--- src/rtl/hack_mem_pkg.sv ---
// Shared definitions for the Hack memory subsystem: RAM geometry defaults
// and the boot loader's state encoding.
package hack_mem_pkg;

    localparam int unsigned HACK_DEPTH = 14;
    localparam int unsigned HACK_WIDTH = 16;

    localparam logic [1:0] IDLE    = 2'd0;
    localparam logic [1:0] COLLECT = 2'd1;
    localparam logic [1:0] WRITE   = 2'd2;
    localparam logic [1:0] DONE    = 2'd3;

    function automatic int unsigned bytes_per_word(input int unsigned width);
        return width / 8;
    endfunction

endpackage

--- src/rtl/ram_loader_byte_packer.sv ---
// Packs an MSB-first byte stream into WIDTH-bit words; flags the byte that
// completes a word so the caller can schedule the write.
module byte_packer
    import hack_mem_pkg::*;
#(
    parameter int unsigned WIDTH = HACK_WIDTH
) (
    input  logic             clk,
    input  logic             reset,
    input  logic             clear,
    input  logic             accept,
    input  logic [7:0]       data,
    output logic [WIDTH-1:0] word,
    output logic             word_done
);

    localparam int unsigned   BYTES    = bytes_per_word(WIDTH);
    localparam int unsigned   IW       = (BYTES > 1) ? $clog2(BYTES) : 1;
    localparam logic [IW-1:0] LAST_IDX = IW'(BYTES - 1);

    logic [IW-1:0]    idx;
    logic [WIDTH-1:0] shift_next;

    generate
        if (BYTES > 1) begin : g_multi
            assign shift_next = {word[WIDTH-9:0], data};
        end else begin : g_single
            assign shift_next = data;
        end
    endgenerate

    assign word_done = accept && (idx == LAST_IDX);

    always_ff @(posedge clk or posedge reset) begin
        if (reset) begin
            idx  <= '0;
            word <= '0;
        end else if (clear) begin
            idx <= '0;
        end else if (accept) begin
            word <= shift_next;
            idx  <= word_done ? '0 : idx + IW'(1);
        end
    end

endmodule

--- src/rtl/ram_loader.sv ---
// Boot loader: streams bytes from a valid/ready source into consecutive RAM
// words starting at a programmable base, keeping a running word checksum.
module ram_loader
    import hack_mem_pkg::*;
#(
    parameter int unsigned DEPTH = HACK_DEPTH,
    parameter int unsigned WIDTH = HACK_WIDTH
) (
    input  logic             clk,
    input  logic             reset,
    input  logic             start,
    input  logic [DEPTH-1:0] base_addr,
    input  logic [DEPTH:0]   word_count,
    input  logic [7:0]       rx_data,
    input  logic             rx_valid,
    output logic             rx_ready,
    output logic [WIDTH-1:0] ram_in,
    output logic [DEPTH-1:0] ram_address,
    output logic             ram_load,
    output logic             busy,
    output logic             done,
    output logic [WIDTH-1:0] checksum
);

    logic [1:0]       state;
    logic [DEPTH-1:0] addr;
    logic [DEPTH:0]   remaining;
    logic [WIDTH-1:0] sum;
    logic [WIDTH-1:0] word;
    logic [WIDTH-1:0] in_hold;
    logic [DEPTH-1:0] addr_hold;
    logic             accept;
    logic             clear;
    logic             word_done;

    assign accept = (state == COLLECT) && rx_valid;
    assign clear  = (state == IDLE) && start;

    byte_packer #(
        .WIDTH(WIDTH)
    ) u_packer (
        .clk      (clk),
        .reset    (reset),
        .clear    (clear),
        .accept   (accept),
        .data     (rx_data),
        .word     (word),
        .word_done(word_done)
    );

    always_ff @(posedge clk or posedge reset) begin
        if (reset) begin
            state     <= IDLE;
            addr      <= '0;
            remaining <= '0;
            sum       <= '0;
            in_hold   <= '0;
            addr_hold <= '0;
        end else begin
            case (state)
                IDLE: begin
                    if (start) begin
                        addr      <= base_addr;
                        remaining <= word_count;
                        sum       <= '0;
                        state     <= (word_count == '0) ? DONE : COLLECT;
                    end
                end
                COLLECT: begin
                    if (word_done) begin
                        state <= WRITE;
                    end
                end
                WRITE: begin
                    sum       <= sum + word;
                    addr      <= addr + DEPTH'(1);
                    remaining <= remaining - (DEPTH+1)'(1);
                    in_hold   <= word;
                    addr_hold <= addr;
                    state     <= (remaining == (DEPTH+1)'(1)) ? DONE : COLLECT;
                end
                default: begin
                    state <= IDLE;
                end
            endcase
        end
    end

    // RAM pins show the live word/address only while writing, then hold them.
    assign ram_load    = (state == WRITE);
    assign ram_in      = ram_load ? word : in_hold;
    assign ram_address = ram_load ? addr : addr_hold;
    assign rx_ready    = (state == COLLECT);
    assign busy        = (state != IDLE);
    assign done        = (state == DONE);
    assign checksum    = sum;

endmodule

--- config.mk ---
export PLATFORM = ihp-sg13g2
export DESIGN_NAME = ram_loader
export DESIGN_NICKNAME = d
export VERILOG_FILES = /design/src/rtl/hack_mem_pkg.sv /design/src/rtl/ram_loader_byte_packer.sv /design/src/rtl/ram_loader.sv
export SDC_FILE = /design/constraint.sdc
export NUM_CORES = 1
export LEC_CHECK = 0
export ABC_AREA = 1
export BUFFER_PORTS_ARGS = -buffer_cell sg13g2_buf_2
export CORE_MARGIN = 20
export CORE_UTILIZATION = 45
export CTS_BUF_LIST = sg13g2_buf_16
export CTS_CLUSTER_DIAMETER = 200
export CTS_CLUSTER_SIZE = 8
export DETAILED_ROUTE_END_ITERATION = 10
export GPL_ROUTABILITY_DRIVEN = 0
export PLACE_DENSITY = 0.73
export SLEW_MARGIN = 20
export SYNTH_ARGS = -nofsm -noshare
export SYNTH_HDL_FRONTEND = slang
export SYNTH_SLANG_ARGS = --single-unit
--- constraint.sdc ---
create_clock -name clk -period 3.69 [get_ports clk]
set_clock_uncertainty 0.15 [all_clocks]
set_input_delay 0.738 -clock clk [delete_from_list [all_inputs] [get_ports clk]]
set_output_delay 0.738 -clock clk [all_outputs]
set_load 0.1 [all_outputs]
Yosys cells after proc, flatten, opt, wreduce, memory -nomap -nowiden
Cells that the tools add are included.
- bits in writable memories: 0
- logic and storage cells: 46
- memories kept: 0
- memory bits (read-only): 0
- latch bits: 0
- flip-flop bits (word level): 94
- equality and inequality tests: 6
- bitwise logic cells: 1
- reductions and logical operators: 11
- div/mod/pow operators: 0
- multiply operators: 0
- add/subtract/negate cells: 4
- muxes and demuxes: 16
- shifts and indexed selects: 0
- $lt $le $gt $ge: 0
- operators by type and width (kind ; count):
    $mux W16 ; 2
    $pmux W16 S2 ; 1
    $pmux W15 S2 ; 1
    $mux W14 ; 2
    $pmux W14 S2 ; 1
    $add A16 B16 Y16 ; 1
    $eq A15 B1 Y1 const B ; 1
    $logic_not A15 Y1 ; 1
    $mux W15 ; 1
    $sub A15 B1 Y15 const B ; 1
    $add A14 B1 Y14 const B ; 1
    $mux W2 ; 4
    $pmux W2 S3 ; 1
    $reduce_and A2 Y1 ; 3
    $reduce_bool A2 Y1 ; 3
    $eq A2 B2 Y1 const B ; 2
    $logic_and A1 B1 Y1 ; 3
    $mux W1 ; 3
    $eq A2 B1 Y1 const B ; 1
    $logic_not A2 Y1 ; 1
    $ne A2 B1 Y1 const B ; 1
    $ne A2 B2 Y1 const B ; 1
    $add A1 B1 Y1 const B ; 1
    $not A1 Y1 ; 1

Depth between registers and ports, before layout
Gate-level depths: netlist of run 1.
- depth in word-level cells: 6
- mapped depth: 22
- gate-level depth less buffers: 22

Cells and area by module
Synthesis of run 1 repeated with hierarchy kept, for this count alone.
- cells, all modules: 613
- area total of the unflattened synthesis: 9049.8 µm²
- by module, submodules not included (module ; area each (µm²) ; cells each ; times used ; seq. area each (µm²)):
    ram_loader ; 7612.8 ; 536 ; 1 ; 3772.1
    byte_packer ; 1437.0 ; 77 ; 1 ; 832.8

Worst setup path before layout of run 1
Ideal clock, no wire load.
- path type: reg2out
- start: register state[1]
- end: output ram_address[10]
- path slack: 0.997 ns
- arrival: 1.805 ns
- cell stages (with the launch flop): 8
- path through: dfrbpq_1 buf_1 inv_1 nor2_1 buf_1 buf_1 buf_1 a21oi_1
- word-level cells in the longest chain between the ends: 2
- ends and longest elaborated chain (item ; RTL line ; RTL):
    start, declared ; ram_loader.sv:25 ; logic [1:0] state;
    start signal, assigned ; ram_loader.sv:66 ; state <= (word_count == '0) ? DONE : COLLECT;
    start signal, assigned ; ram_loader.sv:80 ; state <= (remaining == (DEPTH+1)'(1)) ? DONE : COLLECT;
    $eq A2 B2 Y1 ; ram_loader.sv:90 ; assign ram_load = (state == WRITE);
    named net ram_load ; ram_loader.sv:19 ; output logic ram_load,
    $mux W14 ; ram_loader.sv:92 ; assign ram_address = ram_load ? addr : addr_hold;
    end, declared ; ram_loader.sv:18 ; output logic [DEPTH-1:0] ram_address,
The timed path passes the listed nets, and every way through them passes these cells.

Final worst setup path of run 1
- start: register state[1]
- end: output ram_in[9]
- word-level cells in the longest chain between the ends: 2
- ends and longest elaborated chain (item ; RTL line ; RTL):
    $eq A2 B2 Y1 ; ram_loader.sv:90 ;
    $mux W16 ; n/a ;
    end, declared ; ram_loader.sv:17 ; output logic [WIDTH-1:0] ram_in,
No other way between the ends.

==> impl_metrics.py, run 1 <==
metrics = {
    "synth": {
        "synth_warnings": 1,
        "synth_compound_area_frac": 0.170,
        "synthTopCellsByArea": "dfrbpq_1 (52%), nand2_1 (7.4%), o21ai_1 (7.4%)",
        "netlist.area_leader.share": 0.524,
        "synthXorXnorAreaFrac": 0.0182,
        "syn_avg_cell_area_sq_um": 14.8,
        "yosysTopAreaCell": "dfrbpq_1",
        "syn_nets": 635,
        "synth_flop_cell": "dfrbpq_1",
        "ys_types": 26,
        "synth_comb_area_leader": "simple AND/OR/NAND/NOR gates",
        "yosys.area_share.simple": 0.212,
        "ys_seq_elements": 94,
        "yosysSeqAreaShare": 0.524,
        "syn_area_sq_um": 8790,
        "postSynthCellCount": 594,
        "synth_mux_area_frac": 0.00619,
    },
    "clock_network": {
        "clockBufferDepth": 2,
        "clk_latency_ps": 210,
        "clk_pin_slew_ps": 30,
        "cts_hold_buf": 0,
        "htree_levels": 4,
        "cts_tree": "done",
        "cts_root_buf": "buf_16",
        "cts.repair.resized": 0,
        "clock_sinks": 94,
        "numCtsBuffers": 17,
        "cts_setup_buffers": 0,
    },
    "layout": {
        "layout.cells.most_common": "dfrbpq_1",
        "fillerInstances": 1046,
        "fin_nets": 769,
        "drive_gt1_frac": 0.177,
        "areaGrowthSynthToFinish_pct": 20.2,
        "final_cell_mix": "dfrbpq_1 (94), nand2_1 (90), buf_2 (90), inv_1 (80), o21ai_1 (72)",
        "diodes": 0,
    },
    "grt": {
        "grt_pass1_wl_um": 28200,
        "grt_antenna_before_repair": 0,
        "grt_max_degree": 17,
        "grt_overflow": 0,
        "grt_use_total": 0.0767,
        "grt_pass1_vias": 4422,
    },
    "detailed_routing": {
        "wirelength_metal2_um": 9750,
        "wl_per_cell_um": 24.6,
        "postRouteAntennaNets": 0,
        "metal3_length_um": 7570,
        "drt_pass1_iterations": 4,
        "metal4_length_um": 601,
        "drt-initial-drc-count": 220,
        "vias": 4305,
        "via_per_inst": 5.91,
        "drc": 0,
        "wirelength_um": 17900,
    },
    "timing": {
        "min_period_ps": 2640,
        "slew_violations": 0,
        "drv_fanout": 1,
        "finalSetupTns_ps": 0,
        "worst_slack_ps": 1050,
        "fmax_ghz": 0.379,
        "setup_viol": 0,
        "rsz0062_at_grt": "false",
        "final_hold_viol_count": 0,
        "finalCritPeriodShare": 0.715,
        "worst_pin_slew_ps": 241,
        "max_slew_margin": 0.904,
    },
    "worst_setup_path": {
        "cp_data_arrival_time_ps": 1750,
        "crit_slowest_cell": "buf_2",
        "cp_max_fo": 8,
        "cp_common_cell": "buf_1",
        "crit_path_end_kind": "output port",
        "slowest_delay_ps": 250,
        "worst-path-stages": 9,
        "crit_type": "reg -> out",
        "path_cells": "inv_1 -> nor2_1 -> buf_1 -> buf_1 -> buf_1 -> buf_1 -> nor2_1 -> a21oi_1 -> buf_2",
        "crit_path_start_kind": "register",
        "rr_worst_depth": 19,
        "critical_path.top_delay_family": "buffers and inverters",
        "worst_ep_required_time_ps": 2800,
        "cp.buffers_inverters": 6,
    },
    "status": {
        "violations": "max-fanout violations",
        "status": "finished, violations left",
    },
    "die": {
        "tapCellCount": 0,
        "die_x_um": 180,
        "start_util": 0.464,
        "core-area_sq_um": 18900,
        "fp.dieH_um": 180,
        "rows": 36,
        "boundaryPins": 91,
        "die-area_sq_um": 32300,
    },
    "power": {
        "power_density_nw_per_um2": 531,
        "vdd_drop_max_mv": 5.67,
        "power_mw": 5.61,
        "p_leak_nw": 589,
    },
    "placed_design": {
        "portBuffers": 90,
        "place_hpwl_um": 14500,
        "preCtsSetupSlack_ps": 1280,
    },
    "worst_hold_path": {
        "hold_class": "reg -> reg",
        "hold_path_depth": 2,
    },
    "job": {
        "drv_cap": 0,
    },
}
final cells by class:
type,count,area (sq um),share of cell area
clock buffers,17,771,0.0730
clock inverters,2,10.9,0.00103
inverters,78,425,0.0402
multi-input cells,397,3570,0.338
flip-flops and latches,94,4600,0.436
repair buffers,140,1180,0.112
per-layer routing:
layer / share of wire / global-route usage
Metal5: 0 / 0
Metal4: 0.034 / 0.000567
Metal3: 0.42 / 0.117
Metal2: 0.54 / 0.198
where the power goes:
part	switching, mW	internal, mW
clock	0.297	0.666
combinational	1.84	0.598
sequential	0.183	2.03
worst min-delay path: stages, from the launching register on:
cell	delay, ps
dfrbpq_1	160
nor2_1	60
a21oi_1	40
through the flow:
| step | hold WS [ps] | cell area, sq um | utilization | instances |
|---|---|---|---|---|
| after floorplan | 123 | 8790 | - | 594 |
| after global placement | 137 | 9780 | 0.516 | 709 |
| after detailed placement | 144 | 9780 | 0.516 | 709 |
| after CTS | 154 | 10600 | 0.558 | 728 |
| after global routing | 170 | 10600 | 0.558 | 728 |
| final | 151 | 10600 | 0.558 | 728 |
Yosys cell counts (8+ instances only):
cell type,instances
dfrbpq_1,94
a22oi_1,11
nand2_1,90
nor3_1,8
nand3_1,20
a21o_1,16
a21oi_1,56
o21ai_1,72
nand2b_1,8
inv_1,78
nand2_2,16
buf_1,24
nor2_1,63
final timing paths:
path	startpoint	to	slack, ps
max	state[1]	ram_in[9]	1050
min	addr_hold[0]	addr_hold[0]	150
max reg2reg	checksum[0]	checksum[14]	1730
min reg2reg	addr_hold[0]	addr_hold[0]	150
max in group asynchronous	reset	remaining[3]	1800
min in group asynchronous	reset	u_packer.word[13]	740
logic make-up (layout without fill, tap and decap cells):
logic type | after synthesis | count (layout)
and+or+nand+nor | 227 | 227
muxes | 3 | 3
xor gates and xnor gates | 11 | 11
AOI/OAI and AO/OA | 156 | 156
DFF | 94 | 94
buffers and inverters | 103 | 237
sequential cells by signal (all words and copies together), names as in the netlist:
name	cells
addr	14
addr_hold	14
checksum	16
in_hold	16
remaining	15
state	2
u_packer.idx	1
u_packer.word	16
Note: power is estimated with default switching activity, not from simulation.
==> run 2: changes to the inputs <==
- ABC_AREA: 1 -> 0
- clock period: 3.69 -> 2.5 ns (I/O delays scaled with it)
==> run 2 against run 1 <==
  * Design area rose by 8.2%
  * The run still ends with max-fanout violations unresolved
  * Combinational power rose by 48%
  * Global-route usage rose by 0.34 points
  * Worst setup slack got worse by 670 ps
  * Synthesized area rose by 6.2%
  * Sequential cell count did not move
  * Sequential power rose by 54%
==> impl_metrics.py, run 2 <==
metrics = {
    "status": {
        "status": "finished, violations left",
        "violations": "max-fanout violations",
    },
    "detailed_routing": {
        "drt-initial-drc-count": 348,
        "via_per_inst": 6.57,
        "metal3_length_um": 8640,
        "postRouteAntennaNets": 0,
        "wirelength_metal2_um": 10700,
        "top_layer_used": "Metal5",
        "metal4_length_um": 857,
        "wirelength_um": 20200,
        "drt_pass1_iterations": 4,
        "drc": 0,
        "vias": 4679,
        "wl_per_cell_um": 28.4,
    },
    "timing": {
        "rsz0062_at_grt": "false",
        "fmax_ghz": 0.471,
        "max_slew_margin": 0.833,
        "worst_pin_slew_ps": 418,
        "drv_fanout": 1,
        "finalSetupTns_ps": 0,
        "final_hold_viol_count": 0,
        "worst_slack_ps": 378,
        "whs_ps": 139,
        "setup_viol": 0,
        "min_period_ps": 2120,
        "finalCritPeriodShare": 0.849,
        "slew_violations": 0,
    },
    "layout": {
        "fillerInstances": 1083,
        "diodes": 0,
        "areaGrowthSynthToFinish_pct": 22.4,
        "drive_gt1_frac": 0.176,
        "layout.cells.most_common": "o21ai_1",
        "fin_nets": 753,
        "final_cell_mix": "o21ai_1 (97), dfrbpq_1 (94), buf_2 (80), nand2_1 (62), buf_1 (48)",
        "instances_no_fill": 712,
    },
    "synth": {
        "synth_warnings": 1,
        "yosysMostFrequentCell": "o21ai_1",
        "synth_flop_cell": "dfrbpq_1",
        "synth.top_cells.by_count": "o21ai_1 (97), dfrbpq_1 (94), nand2_1 (62), nor2_1 (44), inv_1 (42)",
        "synthTopCellsByArea": "dfrbpq_1 (49%), o21ai_1 (9.4%), nand2_1 (4.8%)",
        "syn_area_sq_um": 9340,
        "syn_nets": 632,
        "yosysSeqAreaShare": 0.493,
        "syn_avg_cell_area_sq_um": 15.8,
        "netlist.area_leader.share": 0.493,
        "ys_types": 35,
        "ys_seq_elements": 94,
        "yosysTopAreaCell": "dfrbpq_1",
        "postSynthCellCount": 591,
    },
    "worst_setup_path": {
        "crit_type": "reg -> out",
        "crit_path_start_kind": "register",
        "cp.buffers_inverters": 5,
        "critical_path.top_delay_family": "buffers and inverters",
        "crit_slowest_cell": "dfrbpq_1",
        "cp_data_arrival_time_ps": 1470,
        "crit_path_end_kind": "output port",
        "slowest_delay_ps": 250,
        "worst_ep_required_time_ps": 1850,
        "cp_max_fo": 8,
        "cp_common_cell": "nand2_1",
        "path_cells": "inv_1 -> nand2_1 -> buf_4 -> buf_8 -> buf_1 -> nand2_1 -> o21ai_1 -> buf_16",
    },
    "job": {
        "drv_cap": 0,
    },
    "placed_design": {
        "portBuffers": 90,
        "dp.cells": 693,
        "preCtsSetupSlack_ps": 398,
        "place_hpwl_um": 15800,
    },
    "clock_network": {
        "clock_sinks": 94,
        "clockBufferDepth": 2,
        "cts_tree": "done",
        "clk_pin_slew_ps": 30,
        "htree_levels": 4,
        "cts.repair.resized": 0,
        "cts_root_buf": "buf_16",
        "clk_latency_ps": 210,
        "cts_hold_buf": 0,
        "numCtsBuffers": 17,
        "cts_setup_buffers": 0,
    },
    "die": {
        "fp.dieH_um": 184,
        "boundaryPins": 91,
        "rows": 37,
        "start_util": 0.465,
        "die-area_sq_um": 33900,
        "tapCellCount": 0,
        "core-area_sq_um": 20100,
        "die_x_um": 184,
    },
    "power": {
        "power_density_nw_per_um2": 737,
        "p_leak_nw": 628,
        "vdd_drop_max_mv": 5.71,
    },
    "grt": {
        "grt_antenna_before_repair": 0,
        "grt_pass1_wl_um": 31100,
        "grt_overflow": 0,
        "grt_pass1_vias": 4588,
        "grt_max_degree": 17,
        "grt_use_total": 0.0800,
    },
    "worst_hold_path": {
        "hold_class": "reg -> reg",
    },
}
-- run 2: cell types whose count changed after synthesis, sizes merged, moves of 10 or more --
cell,delta
a21oi,-24
a22oi,+14
buf,+17
inv,-35
mux2,+23
nand2,-44
nor2,-21
nor3,+10
o21ai,+25
-- run 2: cell type report --
| cell class | count | area [sq um] | area share |
|---|---|---|---|
| sequential | 94 | 4600 | 0.403 |
| multi-input combinational | 412 | 4090 | 0.358 |
| timing repair buffer | 144 | 1720 | 0.150 |
| clock buffer | 17 | 771 | 0.0674 |
| inverter | 43 | 236 | 0.0206 |
| clock inverter | 2 | 10.9 | 0.000952 |
-- run 2: routing by layer --
layer	up-vias	track usage
Metal4	2	0.00121
Metal3	151	0.120
Metal1	2359	-
Metal5	-	0
Metal2	2167	0.210
-- run 2: through the flow --
step / power, mW / util / instance area [sq um]
floorplan: 5.92 / - / 9340
global placement: 6.91 / 0.531 / 10700
detailed placement: 7.00 / 0.531 / 10700
CTS: 8.45 / 0.570 / 11400
global route: 8.78 / 0.570 / 11400
finish: 8.43 / 0.570 / 11400
-- run 2: cell families after synthesis --
kind of cell	after synthesis	synth area share
buf+inv	85	0.0684
xor+xnor	16	0.0249
mux	26	0.0511
simple gates	199	0.181
flops	94	0.493
compound gates	171	0.181
-- run 2: path summary, 6_finish.rpt --
check / start / to / slack (ps) / cells past startpoint
min in group asynchronous: reset / remaining[8] / 520 / 2
max reg2reg: u_packer.word[8] / checksum[15] / 390 / 11
min: u_packer.word[15] / u_packer.word[15] / 140 / 2
max: state[0] / ram_address[1] / 380 / 8
max in group asynchronous: reset / checksum[0] / 1170 / 4
min reg2reg: u_packer.word[15] / u_packer.word[15] / 140 / 2
-- run 2: tightest hold or removal path: stages (launching register included) --
cell and delay (ps):
dfrbpq_1 180, nand2_1 40, o21ai_1 40
-- run 2: power by group --
part	switching, mW	total [mW]	internal (mW)
Sequential	0.404	3.40	3.00
Clock	0.448	1.43	0.983
Combinational	2.41	3.60	1.18
